## src/rtl/branch_resolve_unit.sv

```systemverilog
// Branch resolve unit: flag register, 8-way condition evaluation, 2-bit BHT
// predictor, one-cycle-latency resolution with redirect PC and perf counters.
module branch_resolve_unit #(
  parameter int PC_WIDTH  = 8,
  parameter int BHT_DEPTH = 16,
  parameter int CNT_WIDTH = 16,
  parameter int FLAG_FWD  = 1
) (
  input  logic                 i_clk,
  input  logic                 i_rst,
  input  logic                 i_flags_we,
  input  logic [3:0]           i_flags,
  input  logic [PC_WIDTH-1:0]  i_fetch_pc,
  output logic                 o_pred_taken,
  input  logic                 i_br_valid,
  input  logic [2:0]           i_cond,
  input  logic [PC_WIDTH-1:0]  i_br_pc,
  input  logic [PC_WIDTH-1:0]  i_br_target,
  input  logic                 i_br_pred,
  input  logic                 i_flush,
  output logic                 o_res_valid,
  output logic                 o_taken,
  output logic                 o_mispredict,
  output logic [PC_WIDTH-1:0]  o_redirect_pc,
  output logic [CNT_WIDTH-1:0] o_br_count,
  output logic [CNT_WIDTH-1:0] o_mispred_count
);

  localparam int IDX_W = $clog2(BHT_DEPTH);
  localparam logic [PC_WIDTH-1:0]  PC_ONE  = PC_WIDTH'(1);
  localparam logic [CNT_WIDTH-1:0] CNT_ONE = CNT_WIDTH'(1);
  localparam logic [CNT_WIDTH-1:0] CNT_MAX = {CNT_WIDTH{1'b1}};

  // Two-bit saturating counter step toward the resolved direction.
  function automatic logic [1:0] bht_step(input logic [1:0] ctr, input logic up);
    logic [1:0] nxt;
    if (up) begin
      nxt = (ctr == 2'b11) ? 2'b11 : ctr + 2'b01;
    end else begin
      nxt = (ctr == 2'b00) ? 2'b00 : ctr - 2'b01;
    end
    return nxt;
  endfunction

  // Perf counter increment that sticks at all-ones.
  function automatic logic [CNT_WIDTH-1:0] cnt_sat_inc(input logic [CNT_WIDTH-1:0] cnt);
    return (cnt == CNT_MAX) ? CNT_MAX : cnt + CNT_ONE;
  endfunction

  logic [3:0]           flags_q, flags_d;
  logic [1:0]           bht_q [BHT_DEPTH];
  logic [1:0]           bht_d [BHT_DEPTH];
  logic                 res_valid_q, res_valid_d;
  logic                 taken_q, taken_d;
  logic                 mispredict_q, mispredict_d;
  logic [PC_WIDTH-1:0]  redirect_q, redirect_d;
  logic [CNT_WIDTH-1:0] br_count_q, br_count_d;
  logic [CNT_WIDTH-1:0] mispred_count_q, mispred_count_d;

  logic [3:0]           eval_flags_s;
  logic                 cond_base_s;
  logic                 cond_taken_s;
  logic                 issue_s;
  logic [IDX_W-1:0]     br_idx_s;
  logic                 unused_fetch_s;

  assign issue_s        = i_br_valid & ~i_flush;
  assign br_idx_s       = i_br_pc[IDX_W-1:0];
  assign o_pred_taken   = bht_q[i_fetch_pc[IDX_W-1:0]][1];
  assign unused_fetch_s = ^i_fetch_pc;

  // Flags seen by the branch: optionally bypass a same-cycle ALU write.
  always_comb begin
    if ((FLAG_FWD != 0) && i_flags_we) begin
      eval_flags_s = i_flags;
    end else begin
      eval_flags_s = flags_q;
    end
  end

  // Conditions come in complementary pairs; i_cond[0] inverts the base test.
  always_comb begin
    case (i_cond[2:1])
      2'b00:   cond_base_s = 1'b0;
      2'b01:   cond_base_s = eval_flags_s[3];
      2'b10:   cond_base_s = eval_flags_s[2] ^ eval_flags_s[0];
      2'b11:   cond_base_s = eval_flags_s[1];
      default: cond_base_s = 1'b0;
    endcase
    cond_taken_s = cond_base_s ^ i_cond[0];
  end

  // Next-state for flags, predictor table, result registers and counters.
  always_comb begin
    bht_d = bht_q;
    if (i_flags_we) begin
      flags_d = i_flags;
    end else begin
      flags_d = flags_q;
    end
    res_valid_d = issue_s;
    if (issue_s) begin
      taken_d           = cond_taken_s;
      mispredict_d      = cond_taken_s ^ i_br_pred;
      redirect_d        = cond_taken_s ? i_br_target : i_br_pc + PC_ONE;
      bht_d[br_idx_s]   = bht_step(bht_q[br_idx_s], cond_taken_s);
      br_count_d        = cnt_sat_inc(br_count_q);
      if (cond_taken_s ^ i_br_pred) begin
        mispred_count_d = cnt_sat_inc(mispred_count_q);
      end else begin
        mispred_count_d = mispred_count_q;
      end
    end else begin
      taken_d         = taken_q;
      mispredict_d    = mispredict_q;
      redirect_d      = redirect_q;
      br_count_d      = br_count_q;
      mispred_count_d = mispred_count_q;
    end
  end

  // State registers; reset overrides every other input.
  always_ff @(posedge i_clk) begin
    if (i_rst) begin
      flags_q         <= 4'b0000;
      res_valid_q     <= 1'b0;
      taken_q         <= 1'b0;
      mispredict_q    <= 1'b0;
      redirect_q      <= {PC_WIDTH{1'b0}};
      br_count_q      <= {CNT_WIDTH{1'b0}};
      mispred_count_q <= {CNT_WIDTH{1'b0}};
      for (int i = 0; i < BHT_DEPTH; i++) begin
        bht_q[i] <= 2'b01;
      end
    end else begin
      flags_q         <= flags_d;
      res_valid_q     <= res_valid_d;
      taken_q         <= taken_d;
      mispredict_q    <= mispredict_d;
      redirect_q      <= redirect_d;
      br_count_q      <= br_count_d;
      mispred_count_q <= mispred_count_d;
      for (int i = 0; i < BHT_DEPTH; i++) begin
        bht_q[i] <= bht_d[i];
      end
    end
  end

  assign o_res_valid     = res_valid_q;
  assign o_taken         = taken_q;
  assign o_mispredict    = mispredict_q;
  assign o_redirect_pc   = redirect_q;
  assign o_br_count      = br_count_q;
  assign o_mispred_count = mispred_count_q;

endmodule
```

## config.mk

```make
export PLATFORM = ihp-sg13g2
export DESIGN_NAME = branch_resolve_unit
export DESIGN_NICKNAME = d
export VERILOG_FILES = /design/src/rtl/branch_resolve_unit.sv
export SDC_FILE = /design/constraint.sdc
export NUM_CORES = 1
export LEC_CHECK = 0
export BUFFER_PORTS_ARGS = -buffer_cell sg13g2_buf_2
export CAP_MARGIN = 15
export CORE_MARGIN = 25
export CORE_UTILIZATION = 45
export CTS_CLUSTER_SIZE = 8
export DETAILED_ROUTE_END_ITERATION = 8
export HOLD_SLACK_MARGIN = 0.05
export PLACE_DENSITY_LB_ADDON = 0.2
export SETUP_SLACK_MARGIN = 0.1
export SLEW_MARGIN = 15
export SYNTH_ARGS = -nofsm -noshare
export SYNTH_HDL_FRONTEND = slang
export SYNTH_SLANG_ARGS = --single-unit
```

## constraint.sdc

```tcl
create_clock -name i_clk -period 1.25 [get_ports i_clk]
set_input_delay 0.0625 -clock i_clk [delete_from_list [all_inputs] [get_ports i_clk]]
set_output_delay 0.0625 -clock i_clk [all_outputs]
set_load 0.02 [all_outputs]
```

## After elaboration in Yosys (flattened, before gate mapping)

Cells that the tools add are included.

| word-level totals | value |
|---|---|
| output and inout bits | 44 |
| register bits after elaboration | 79 |
| bits of input ports | 37 |
| logic and storage cells | 66 |

| cells by class | value |
|---|---|
| reductions and logical operators | 4 |
| order comparisons | 3 |
| $add $sub $neg | 5 |
| muxes and demuxes | 18 |
| equal/unequal tests | 6 |
| bitwise operators | 7 |

Operators by type and width:

| operator | count |
|---|---|
| 16-bit by 1-bit adder with 16-bit output, second input constant | 2 |
| 32-bit bitwise mux | 1 |
| 16-bit equality test, second input constant | 2 |
| 16-bit 2-to-1 mux | 2 |
| 2-bit 2-to-1 mux | 9 |
| 2-bit binary-select mux with 4-bit select | 2 |
| 5-bit >= comparator, second input constant | 2 |
| 4-bit NOT with 5-bit output | 2 |
| 8-bit by 1-bit adder with 8-bit output, second input constant | 1 |
| 2-bit demux with 4-bit select | 1 |
| 8-bit 2-to-1 mux | 1 |
| 2-bit equality test, second input constant | 3 |
| 5-bit by 1-bit < comparator with 1-bit output, second input constant | 1 |
| 2-bit logical NOT | 2 |
| 4-bit 2-to-1 mux | 1 |
| 1-bit one-hot mux with 4 select lines | 1 |
| 1-bit bitwise XOR | 3 |
| 2-bit by 1-bit adder with 2-bit output, second input constant | 1 |
| 2-bit by 1-bit equality test with 1-bit output, second input constant | 1 |
| 2-bit AND reduction | 1 |
| 2-bit by 1-bit subtractor with 2-bit output, second input constant | 1 |
| 1-bit AND | 1 |
| 1-bit logical AND | 1 |
| 1-bit NOT | 1 |

## Longest topological paths before layout

Gate-level depths: netlist (run 1).

| depth | value |
|---|---|
| depth in word-level cells | 9 |
| gate-level depth with buffers | 10 |
| gate-level depth less buffers | 6 |

## Least setup slack after synthesis (run 1)

OpenSTA, ideal clock, no wires.

| timing | value |
|---|---|
| kind | register -> register |
| from | reg br_count_q[4] (netlist: o_br_count[4]) |
| to | reg br_count_q[11] (netlist: o_br_count[11]) |
| path slack | -0.065 ns |
| arrival | 1.189 ns |
| period minus slack after synthesis | 1.315 ns |
| buffers on the path | 2 |
| data required time | 1.124 ns |
| stages on the path, launching flop included | 9 |
| setup time | 0.126 ns |
| cell sequence | dfrbpq_1 and4_1 and4_1 buf_2 and3_1 buf_2 nand4_1 xor2_1 a21oi_1 |

| on the way | value |
|---|---|
| cells in the longest elaborated chain, start to end | 2 |
| elaborated cells between the ends (all ways) | 3 |
| those cells by class | add/sub: 1; eq/ne: 1; mux: 1 |

Ends and longest elaborated chain:

| item | RTL line | source |
|---|---|---|
| start: declaration | 57 | `logic [CNT_WIDTH-1:0] br_count_q, br_count_d;` |
| start signal: assignment | 130 | `br_count_q <= {CNT_WIDTH{1'b0}};` |
| start signal: assignment | 141 | `br_count_q <= br_count_d;` |
| 16-bit by 1-bit adder with 16-bit output or 16-bit equality test (tied branches) | 47 | `return (cnt == CNT_MAX) ? CNT_MAX : cnt + CNT_ONE;` |
| 16-bit 2-to-1 mux * | 47 |  |

Every way passes the cells marked *; elsewhere a longest branch is shown, timed or not.
A chain may end at the register's enable or synchronous reset.

## Final worst setup path (run 1)

| timing | value |
|---|---|
| from | reg flags_q[3] |
| to | reg mispred_count_q[7] (netlist: o_mispred_count[7]) |

| on the way | value |
|---|---|
| cells in the longest elaborated chain, start to end | 5 |

Ends and longest elaborated chain:

| item | RTL line | source |
|---|---|---|
| start: declaration | 50 | `logic [3:0] flags_q, flags_d;` |
| start signal: assignment | 136 | `flags_q <= flags_d;` |
| 4-bit 2-to-1 mux | -- |  |
| 1-bit one-hot mux with 4 select lines | 83 | `case (i_cond[2:1])` |
| 1-bit bitwise XOR | 90 | `cond_taken_s = cond_base_s ^ i_cond[0];` |
| 1-bit bitwise XOR | 108 | `if (cond_taken_s ^ i_br_pred) begin` |
| 2-bit AND reduction (no line) | -- |  |
| end signal: assignment | 131 | `mispred_count_q <= {CNT_WIDTH{1'b0}};` |
| end signal: assignment | 142 | `mispred_count_q <= mispred_count_d;` |
| end: declaration | 58 | `logic [CNT_WIDTH-1:0] mispred_count_q, mispred_count_d;` |

No other way between the ends.

==> results of run 1 <==
[layer usage]
layer   GRT usage [%]  share of wire (%)  vias up
Metal1              -                  -     2445
Metal2           20.3                 57     2098
Metal3           10.5                 39      116
Metal4         0.0988                3.2        0
Metal5              0                  0        -
[worst paths after layout]
kind                                               startpoint                              end  slack [ns]  depth (start not counted)
worst max register to register          flags_q[3]$_SDFF_PP0_  o_mispred_count[7]$_SDFFE_PP0P_       -0.10                          8
worst min-delay path                                  i_flush        o_mispredict$_SDFFE_PP0P_        0.06                          5
worst max-delay path                    flags_q[3]$_SDFF_PP0_  o_mispred_count[7]$_SDFFE_PP0P_       -0.10                          8
worst min register to register  o_redirect_pc[4]$_SDFFE_PP0P_    o_redirect_pc[4]$_SDFFE_PP0P_        0.29                          2
[through the flow]
step	cells	worst slack [ns]	setup TNS [ns]	power, mW
finish	827	-0.104	-2.28	5.89
global route	827	-0.171	-6.28	6.09
global placement	752	-0.0556	-0.793	4.02
floorplan	604	-0.00370	-0.00370	3.84
CTS	816	-0.0565	-0.934	5.88
detailed placement	752	-0.0723	-1.91	4.02
[cell type report]
cell class              instances  share of cell area (%)
multi-input cells             371                    35.8
tie cells                      79                    4.89
repair buffers                233                    20.2
clock buffers                  31                    4.21
clock inverters                 1                  0.0464
inverters                      33                    1.53
flip-flops and latches         79                    33.3
[synth_stat cells, types with 13 or more instances]
master,n
buf_1,19
mux4_1,13
o21ai_1,65
inv_1,33
and2_1,24
nand4_1,19
a21oi_1,50
dfrbpq_1,79
mux2_1,14
nand3_1,33
nand2_1,56
[power by group]
| part | switching (mW) | internal (mW) | total [mW] |
|---|---|---|---|
| Sequential | 0.0174 | 3.41 | 3.42 |
| Combinational | 0.325 | 0.335 | 0.660 |
| Clock | 0.709 | 1.09 | 1.80 |
[kinds of logic after synthesis]
logic type                synth area share [%]
DFF                                       45.0
xor gates and xnor gates                  3.54
buffers and inverters                     7.67
and+or+nand+nor                           20.6
muxes                                     8.71
other                                   0.0843
AOI/OAI and AO/OA                         14.4
[critical path: cells and delay by family (launching register included)]
| family | cells | cell delay (ns) |
|---|---|---|
| AND/OR/NAND/NOR | 3 | 0.39 |
| buffers and inverters | 2 | 0.19 |
| flip-flops | 1 | 0.19 |
| AO/OA/AOI/OAI | 2 | 0.32 |
| multiplexers | 1 | 0.11 |
[registers in the layout, indices dropped and copies added, names as in the netlist]
signal           cells
flags_q              4
o_mispredict         1
o_res_valid          1
o_redirect_pc        8
bht_q               32
o_taken              1
o_br_count          16
o_mispred_count     16
[repair_timing]
action / 4_1_cts / 5_1_grt
hold buffers: 16 / 0
setup buffers: 16 / 11
setup endpoints to repair: 70 / 74
endpoints found under the hold margin: 18 / 0
pin swaps: 21 / 20
gates resized for setup: 30 / 34
==> key figures, run 1 <==
Placement
  • Routability Congestion: 0.518
  • HPWL reported at the end of detailed placement: 15.5 mm
  • Port Buffer Count: 76
  • Total cell area at the placement stage: 10,400 sq um

Floorplan
  • Top-level I/O count: 81
  • Total number of tap cells: 0
  • # rows: 36
  • Core ar.: 18,700 sq um
  • Width of the die: 188 microns
  • Starting Density: 45.9%
  • DIE HEIGHT: 188 microns
  • Die Outline Area: 35,500 sq um

Global routing
  • Via count of the first global-routing pass: 4,562
  • Congestion Overflow GR: 0
  • Global-route wire length before repair: 31.0 mm
  • Initial antenna violation count: 0
  • Global router's overall resource usage: 7.45%
  • Maximum number of pins on one net before global-route repair: 17

Synth
  • Netlist area before placement: 8610 sq um
  • Top_reg_cell synth: dfrbpq_1
  • Part of the Yosys area used for sequential elements: 45.0%
  • Cell type contributing the most total cell area after synthesis: dfrbpq_1
  • Number of unique standard cell types used by synthesis: 34
  • Number of instances in the synthesized netlist: 526
  • Flops & latches, synth: 79
  • Synth top area share: 45.0%
  • Synthesized area per cell: 16.4 sq um
  • Cells taking the most area after synthesis: dfrbpq_1, o21ai_1, mux4_1
  • Synth Warn #: 1

Timing
  • Unrepaired setup endpoints after global routing: true
  • Number of max-fanout violations in the final report: 1
  • Clock period minus final worst setup slack: 1.35 ns
  • Post-route clock period utilization: 108%
  • Least-Margin Pin Slew: 0.257 ns
  • Fin. max-slew vios: 0
  • Worst setup margin: -0.104 ns
  • Highest achievable clock rate: 0.739 GHz
  • Number of hold violations in the final report: 0
  • Clock skew after layout: 0.00531 ns
  • WHS: 0.0602 ns
  • Final count of negative-setup-slack endpoints: 53
  • Tightest slew margin relative to the limit: 89.8%

Clock tree
  • Clock transition time at the flip-flop clock pins of the worst setup and hold paths: 0.04 ns
  • Worst-case clock buffer depth: 2
  • CTS Buf Count: 17
  • Root Driver: buf_4
  • Clock tree from TritonCTS: done
  • Sink Count: 79
  • Clk Latency, worst-skew pair: 0.34 ns
  • # H-tree levels: 4

Detailed routing
  • Metal2 WL: 11.6 mm
  • Avg Vias per Cell: 5.63
  • Initial DRT Pass Iterations: 5
  • Number of design rule violations left after detail routing: 0
  • Residual antenna-violating net count after detailed routing: 0
  • Routed wire per std cell: 24.4 microns
  • Total number of vias: 4,659
  • Wire length after detailed routing: 20.2 mm
  • Total Metal4 wirelength after detailed routing: 647 microns
  • Routed Metal3 length: 7.94 mm
  • Drt first-iter violations: 294

Final layout
  • Most common cell after layout, fill and taps aside: buf_1
  • Nets: 851
  • Synth-to-layout area growth: 36.2%
  • Register area: 3900 sq um
  • Final cell utilization of the core: 62.6%
  • Final instance area: 11,700 sq um
  • Fraction of layout instances using a drive strength above 1: 23.5%
  • Number of filler cells placed in the layout: 957
  • Antenna cell count: 0
  • Combined area of the multi-input logic cells: 4200 sq um
  • Highest-count cells in the layout ignoring fill and taps: buf_1, buf_2, tiehi

Critical path
  • Critical Path Fanout Max: 6
  • Kind of end point of the critical path: register
  • Critical path data required time: 1.43 ns
  • Series of cell instances along the critical path: mux2_1, nand3b_1, and4_2, buf_1, buf_8, a21o_2, nand2_1, a221oi_1
  • Type of the worst setup path: reg -> reg
  • Largest stage delay on the critical path: 0.23 ns
  • CP max-delay cell: and4_2
  • Data arrival at the endpoint of the critical path: 1.54 ns
  • Crit path launch type: register

Pwr
  • Peak supply drop: 9.47 mV
  • Leakage power total: 516 nW
  • Total power divided by cell area: 502 nW/um^2

Worst hold path
  • Hold/Removal Path Class: in -> reg

Run
  • MaxCap Viol Count: 0

Status
  • Status: finished with violations
  • Violated checks: fanout limit, setup timing
No activity file was read; power rests on OpenSTA's default activity.
==> run 2, diff against run 1 <==
Settings changed: SETUP_SLACK_MARGIN 0.1 to 0.4.
==> run 2 against run 1 <==
  * Critical endpoint is now bht_q[2]$_SDFFE_PP1P_
  * Sequential cell count did not move
  * Clock skew up 0.0045 ns
  * Combinational power is 2% lower
  * Power decreased by 0.30%
  * Clock power about the same
  * The flow still finishes with violations (fanout limit, setup timing)
  * Critical path depth unchanged
  * Hold slack better by 0.015 ns
  * First-iteration DRC count fell by 2.7%
  * Sequential power about the same
  * Non-clock buffer count is 21 higher
==> key figures, run 2 (same netlist as run 1, synthesis figures left out) <==
Status
  • Status: finished with violations (unchanged)
  • Violated checks: fanout limit, setup timing (unchanged)

Critical path
  • CP max-delay cell: and4_2 (unchanged)
  • Critical R2R Launch: flags_q[3]$_SDFF_PP0_ (unchanged)
  • Number of logic stages on the critical path including buffering: 8 (unchanged)
  • Type of the worst setup path: reg -> reg (unchanged)
  • Logic depth of the worst register-to-register path: 8 (unchanged)
  • Crit path launch type: register (unchanged)
  • Crit-path leading delay family: buffers and inverters (was simple AND/OR/NAND/NOR gates)
  • Critical Path Most Common Cell: o21ai_1
  • Reg-to-Reg End: bht_q[2]$_SDFFE_PP1P_ (was o_mispred_count[7]$_SDFFE_PP0P_)
  • Data arrival at the endpoint of the critical path: 1.55 ns (was 1.54 ns)
  • Reg-to-reg setup timing slack: -0.10 ns (about the same)
  • Series of cell instances along the critical path: mux2_1, nand3b_1, and4_2, xnor2_1, buf_8, buf_2, o21ai_1, o21ai_1 (was mux2_1, nand3b_1, and4_2, buf_1, buf_8, a21o_2, nand2_1, a221oi_1)
  • Kind of end point of the critical path: register (unchanged)
  • Critical Path Fanout Max: 8 (was 6)
  • Largest stage delay on the critical path: 0.21 ns (was 0.23 ns)
  • Critical path buffer and inverter count: 2 (unchanged)
  • Critical path data required time: 1.45 ns (was 1.43 ns)

Run
  • MaxCap Viol Count: 0 (unchanged)

Floorplan
  • Core ar.: 18,700 sq um (unchanged)
  • DIE HEIGHT: 188 microns (unchanged)
  • Width of the die: 188 microns (unchanged)
  • Top-level I/O count: 81 (unchanged)
  • Die Outline Area: 35,500 sq um (unchanged)
  • Starting Density: 45.9% (unchanged)
  • # rows: 36 (unchanged)
  • Total number of tap cells: 0 (unchanged)

Pwr
  • Total power divided by cell area: 483 nW/um^2 (was 502 nW/um^2)
  • Internal power of the cells: 4.81 mW (was 4.83 mW)
  • Net switching power figure: 1.05 mW (about the same)
  • Leakage power total: 495 nW (was 516 nW)
  • Switching share of total power: 18.0% (was 17.9%)
  • Fraction of power consumed by combinational cells: 11.1% (was 11.2%)
  • Flop pwr share: 58.4% (was 58.1%)
  • Peak supply drop: 4.80 mV (was 9.47 mV)
  • Part of the total power dissipated in the clock network: 30.6% (about the same)

Final layout
  • Final instance area: 12,200 sq um (was 11,700 sq um)
  • Antenna cell count: 0 (unchanged)
  • Highest-count cells in the layout ignoring fill and taps: buf_1, buf_2, tiehi (unchanged)
  • Synth-to-layout area growth: 41.3% (was 36.2%)
  • Combined area of the multi-input logic cells: 4230 sq um (was 4200 sq um)
  • Nets: 872 (was 851)
  • Fraction of layout instances using a drive strength above 1: 26.7% (was 23.5%)
  • Non-Filler Instances: 847 (was 827)
  • Number of filler cells placed in the layout: 966 (was 957)
  • Reg with most FFs: bht_q (unchanged)
  • Most common cell after layout, fill and taps aside: buf_1 (unchanged)
  • Max FFs per register: 32 (unchanged)
  • Register area: 3910 sq um (was 3900 sq um)

Detailed routing
  • Wire length after detailed routing: 20.7 mm (was 20.2 mm)
  • Number of design rule violations left after detail routing: 0 (unchanged)
  • Residual antenna-violating net count after detailed routing: 0 (unchanged)
  • Drt first-iter violations: 286 (was 294)
  • Total number of vias: 4,748 (was 4,659)
  • Initial DRT Pass Iterations: 4 (was 5)
  • Avg Vias per Cell: 5.61 (was 5.63)
  • Routed wire per std cell: 24.4 microns (about the same)

Timing
  • Post-route clock period utilization: 108% (about the same)
  • Number of hold violations in the final report: 0 (unchanged)
  • Fin. max-slew vios: 0 (unchanged)
  • Worst setup margin: -0.101 ns (was -0.104 ns)
  • Clock period minus final worst setup slack: 1.35 ns (about the same)
  • Least-Margin Pin Slew: 0.285 ns (was 0.257 ns)
  • Final total negative setup slack: -2.54 ns (was -2.28 ns)
  • Tightest slew margin relative to the limit: 88.6% (was 89.8%)
  • Clock skew after layout: 0.00986 ns (was 0.00531 ns)
  • Final count of negative-setup-slack endpoints: 52 (was 53)
  • Number of max-fanout violations in the final report: 1 (unchanged)
  • Unrepaired setup endpoints after global routing: true (unchanged)
  • Highest achievable clock rate: 0.740 GHz (was 0.739 GHz)

Clock tree
  • Clk Latency, worst-skew pair: 0.34 ns (about the same)
  • Root Driver: buf_4 (unchanged)
  • Clock tree from TritonCTS: done (unchanged)
  • CTS Buf Count: 17 (unchanged)
  • Clock transition time at the flip-flop clock pins of the worst setup and hold paths: 0.03 ns (was 0.04 ns)
  • # H-tree levels: 4 (unchanged)
  • Sink Count: 79 (unchanged)
  • Worst-case clock buffer depth: 2 (unchanged)

Global routing
  • Initial antenna violation count: 0 (unchanged)
  • Global router's overall resource usage: 7.71% (was 7.45%)
  • Congestion Overflow GR: 0 (unchanged)
  • Via count of the first global-routing pass: 4,778 (was 4,562)
  • Maximum number of pins on one net before global-route repair: 17 (unchanged)
  • Global-route wire length before repair: 31.7 mm (was 31.0 mm)

Worst hold path
  • Worst hold path cell count: 4 (was 5)
  • Hold/Removal Path Class: in -> reg (unchanged)
  • Hold path start: i_flags_we (was i_flush)
  • Terminating pin of the worst hold path: flags_q[1]$_SDFF_PP0_ (was o_mispredict$_SDFFE_PP0P_)

Placement
  • Inst Count DP: 765 (was 752)
  • Total cell area at the placement stage: 10,500 sq um (was 10,400 sq um)
  • Routability Congestion: 0.533 (was 0.518)
  • Port Buffer Count: 76 (unchanged)
  • HPWL reported at the end of detailed placement: 15.8 mm (was 15.5 mm)
==> run 2: cell types whose count changed in the layout (fill, tap and decap cells not counted), sizes merged <==
cell         before  now
buf             248  266
dlygate4sd3      16   18
==> run 2: power by group through the flow <==
stage,Combinational [mW],Clock [mW],Sequential [mW]
final,0.649,1.80,3.42
after global routing,0.704,1.94,3.43
after CTS,0.628,1.83,3.42
after detailed placement,0.557,0,3.46
after global placement,0.546,0,3.46
after floorplan,0.395,0,3.47
==> run 2: area by class of cell <==
| cell class | instances | share of cell area [%] |
|---|---|---|
| Multi-Input combinational cell | 371 | 34.8 |
| Sequential cell | 79 | 32.2 |
| Timing Repair Buffer | 254 | 22.8 |
| Tie cell | 79 | 4.72 |
| Clock buffer | 30 | 4.00 |
| Inverter | 33 | 1.48 |
| Clock inverter | 1 | 0.0448 |
==> run 2: per-stage QoR <==
stage | utilization [%] | hold slack (ns) | worst slack, ns | total power, mW
after floorplan | - | 0.168 | -0.00356 | 3.86
after global placement | 56.3 | 0.250 | -0.0882 | 4.00
after detailed placement | 56.3 | 0.259 | -0.125 | 4.01
after CTS | 62.8 | 0.0522 | -0.0915 | 5.88
after global routing | 64.9 | 0.0577 | -0.208 | 6.07
final | 64.9 | 0.0753 | -0.101 | 5.87
==> run 2: timing repair <==
action	in CTS	in global routing
endpoints found under the setup margin	78	91
setup buffers	25	8
hold buffers	18	0
resized for setup	46	57
pin swaps	22	24
endpoints found under the hold margin	16	0
==> run 2: routing by layer <==
metal   wire, microns  vias to the layer above  part of all wire (%)  GRT usage (%)
Metal2          11200                     2110                    54           19.6
Metal3           8680                      157                    42           11.9
Metal1              -                     2474                     -              -
Metal4            797                        7                   3.9          0.247
Metal5             27                        -                  0.13              0
==> run 2: how the worst max path moves through the flow <==
stage / start / end / slack, ns
finish: flags_q[3]$_SDFF_PP0_ / bht_q[2]$_SDFFE_PP1P_ / -0.10
global placement: i_cond[2] / bht_q[6]$_SDFFE_PP1P_ / -0.09
CTS: flags_q[2]$_SDFF_PP0_ / o_mispred_count[4]$_SDFFE_PP0P_ / -0.09
global route: flags_q[0]$_SDFF_PP0_ / o_mispred_count[3]$_SDFFE_PP0P_ / -0.21
detailed placement: i_br_pc[0] / o_redirect_pc[6]$_SDFFE_PP0P_ / -0.13
floorplan: o_br_count[2]$_SDFFE_PP0P_ / o_br_count[11]$_SDFFE_PP0P_ / -0.004
==> run 2: worst reg2reg max path: stages, from the launching register on <==
cell and delay, ns:
dfrbpq_1 0.18, mux2_1 0.11, nand3b_1 0.05, and4_2 0.21, xnor2_1 0.16, buf_8 0.14, buf_2 0.14, o21ai_1 0.09
o21ai_1 0.12
==> run 3, diff against run 2 <==
Clock period 1.25 ns to 1.6 ns, I/O delays scaled along.
==> run 3 against run 2 <==
  * The flow finishes with violations (fanout limit)
  * Final area shrank 7.0%
  * Non-clock buffer count fell by 59
  * Critical path type unchanged
  * Sequential share of layout area is 2.4 points higher
  * Wire length is 8.5% lower
  * Sequential power down 22%
  * Highest routed layer unchanged
  * Hold slack improved by 0.0052 ns
  * Clock skew down 0.0043 ns
  * Combinational power is 27% lower
  * Register-to-register slack improved by 0.35 ns
==> key figures, run 3 (same netlist as run 1, synthesis figures left out) <==
Floorplan
  • Total number of tap cells: 0 (unchanged)
  • Width of the die: 188 microns (unchanged)
  • Die Outline Area: 35,500 sq um (unchanged)
  • # rows: 36 (unchanged)
  • Core ar.: 18,700 sq um (unchanged)
  • Starting Density: 45.9% (unchanged)
  • DIE HEIGHT: 188 microns (unchanged)
  • Top-level I/O count: 81 (unchanged)

Detailed routing
  • Number of design rule violations left after detail routing: 0 (unchanged)
  • Residual antenna-violating net count after detailed routing: 0 (unchanged)
  • Wire length after detailed routing: 18.9 mm (was 20.7 mm)
  • Initial DRT Pass Iterations: 4 (unchanged)
  • Routed wire per std cell: 24.0 microns (was 24.4 microns)
  • Total number of vias: 4,522 (was 4,748)
  • Avg Vias per Cell: 5.73 (was 5.61)
  • Drt first-iter violations: 339 (was 286)

Placement
  • Worst setup slack before clock tree synthesis: 0.0496 ns (was -0.125 ns)
  • Port Buffer Count: 76 (unchanged)
  • HPWL reported at the end of detailed placement: 14.0 mm (was 15.8 mm)
  • Routability Congestion: 0.525 (was 0.533)
  • Inst Count DP: 685 (was 765)
  • Total cell area at the placement stage: 9780 sq um (was 10,500 sq um)

Timing
  • Final total negative setup slack: 0 ns (was -2.54 ns)
  • Worst setup margin: 0.250 ns (was -0.101 ns)
  • WHS: 0.0805 ns (was 0.0753 ns)
  • Clock period minus final worst setup slack: 1.35 ns (about the same)
  • Final count of negative-setup-slack endpoints: 0 (was 52)
  • Tightest slew margin relative to the limit: 88.4% (was 88.6%)
  • Highest achievable clock rate: 0.741 GHz (was 0.740 GHz)
  • Unrepaired setup endpoints after global routing: true (unchanged)
  • Least-Margin Pin Slew: 0.290 ns (was 0.285 ns)
  • Post-route clock period utilization: 84.4% (was 108%)
  • Clock skew after layout: 0.00560 ns (was 0.00986 ns)
  • Number of max-fanout violations in the final report: 1 (unchanged)
  • Fin. max-slew vios: 0 (unchanged)
  • Number of hold violations in the final report: 0 (unchanged)

Pwr
  • Overall Power: 4.56 mW (was 5.87 mW)
  • Peak supply drop: 4.09 mV (was 4.80 mV)
  • Leakage power total: 531 nW (was 495 nW)
  • Total power divided by cell area: 403 nW/um^2 (was 483 nW/um^2)

Global routing
  • Metal2 Track Usage GR: 18.7% (was 19.6%)
  • Congestion Overflow GR: 0 (unchanged)
  • Top Usage Layer GRT: Metal2 (unchanged)
  • Metal4 global-route usage: 0% (was 0.247%)
  • Maximum number of pins on one net before global-route repair: 17 (unchanged)
  • Via count of the first global-routing pass: 4,515 (was 4,778)
  • Initial antenna violation count: 0 (unchanged)
  • Global router's overall resource usage: 7.11% (was 7.71%)
  • GR Util Metal3: 10.6% (was 11.9%)
  • Global-route wire length before repair: 29.8 mm (was 31.7 mm)

Clock tree
  • Clk Latency, worst-skew pair: 0.33 ns (was 0.34 ns)
  • # H-tree levels: 4 (unchanged)
  • Worst-case clock buffer depth: 2 (unchanged)
  • Clock tree from TritonCTS: done (unchanged)
  • Clock transition time at the flip-flop clock pins of the worst setup and hold paths: 0.04 ns (was 0.03 ns)
  • CTS Buf Count: 17 (unchanged)
  • Sink Count: 79 (unchanged)
  • Root Driver: buf_4 (unchanged)

Critical path
  • Critical path data required time: 1.82 ns (was 1.45 ns)
  • Largest stage delay on the critical path: 0.24 ns (was 0.21 ns)
  • Critical Path Fanout Max: 3 (was 8)
  • Reg-to-reg setup timing slack: 0.25 ns (was -0.10 ns)
  • Critical R2R Launch: flags_q[3]$_SDFF_PP0_ (unchanged)
  • Type of the worst setup path: reg -> reg (unchanged)
  • Kind of end point of the critical path: register (unchanged)
  • Crit-path leading delay family: buffers and inverters (unchanged)
  • CP max-delay cell: and4_2 (unchanged)
  • Reg-to-Reg End: o_mispred_count[12]$_SDFFE_PP0P_ (was bht_q[2]$_SDFFE_PP1P_)
  • Crit path launch type: register (unchanged)
  • Critical Path Most Common Cell: mux2_1 (was o21ai_1)
  • Logic depth of the worst register-to-register path: 10 (was 8)
  • Data arrival at the endpoint of the critical path: 1.57 ns (was 1.55 ns)
  • Series of cell instances along the critical path: mux2_1, nand3b_1, and4_2, buf_1, buf_8, o21ai_1, buf_2, buf_4, a21oi_2, mux2_1 (was mux2_1, nand3b_1, and4_2, xnor2_1, buf_8, buf_2, o21ai_1, o21ai_1)
  • Critical path buffer and inverter count: 4 (was 2)

Final layout
  • Synth-to-layout area growth: 31.4% (was 41.3%)
  • Max FFs per register: 32 (unchanged)
  • Non-Filler Instances: 789 (was 847)
  • Antenna cell count: 0 (unchanged)
  • Final cell utilization of the core: 60.3% (was 64.9%)
  • Nets: 813 (was 872)
  • Highest-count cells in the layout ignoring fill and taps: buf_2, buf_1, tiehi (was buf_1, buf_2, tiehi)
  • Most common cell after layout, fill and taps aside: buf_2 (was buf_1)
  • Fraction of layout instances using a drive strength above 1: 22.9% (was 26.7%)
  • Reg with most FFs: bht_q (unchanged)
  • Final instance area: 11,300 sq um (was 12,200 sq um)

Status
  • Status: finished with violations (unchanged)
  • Violated checks: fanout limit (was fanout limit, setup timing)

Worst hold path
  • Hold/Removal Path Class: in -> reg (unchanged)
  • Worst hold path cell count: 4 (unchanged)
  • Hold path start: i_br_pc[4] (was i_flags_we)
  • Terminating pin of the worst hold path: o_redirect_pc[4]$_SDFFE_PP0P_ (was flags_q[1]$_SDFF_PP0_)

Run
  • MaxCap Viol Count: 0 (unchanged)
run 3: what timing repair did:
item	4_1_cts	5_1_grt
resized for setup	48	16
pin swaps	35	26
endpoints found under the setup margin	69	72
hold buffers	18	0
setup buffers	35	19
endpoints found under the hold margin	15	0
run 3: final cells by class:
cell class,count,area (sq um)
Multi-Input combinational cell,371,4190
Inverter,33,180
Timing Repair Buffer,195,1960
Clock buffer,31,494
Fill cell,986,7440
Sequential cell,79,3910
Tie cell,79,573
Clock inverter,1,5.44
run 3: power by group:
part,switching [mW],internal (mW)
clock network,0.557,0.853
registers,0.0158,2.66
logic,0.241,0.234
total,0.814,3.75
run 3: worst max path at each step:
stage,start,endpoint,cells past startpoint
6_report,flags_q[3]$_SDFF_PP0_,o_mispred_count[12]$_SDFFE_PP0P_,10
2_1_floorplan,o_br_count[2]$_SDFFE_PP0P_,o_br_count[11]$_SDFFE_PP0P_,8
3_3_place_gp,i_cond[2],o_redirect_pc[6]$_SDFFE_PP0P_,9
5_1_grt,flags_q[3]$_SDFF_PP0_,bht_q[2]$_SDFFE_PP1P_,8
3_5_place_dp,i_cond[2],o_redirect_pc[3]$_SDFFE_PP0P_,9
4_1_cts,flags_q[2]$_SDFF_PP0_,bht_q[16]$_SDFFE_PP1P_,8
run 3: layer usage:
metal,vias to the layer above,wire [microns]
Metal5,-,46
Metal4,2,612
Metal3,109,7930
Metal2,2044,10300
Metal1,2367,-
run 3: worst min-delay path: stages:
cell and delay (ns):
buf_2 0.08, xnor2_1 0.08, mux2_1 0.09, o21ai_1 0.05
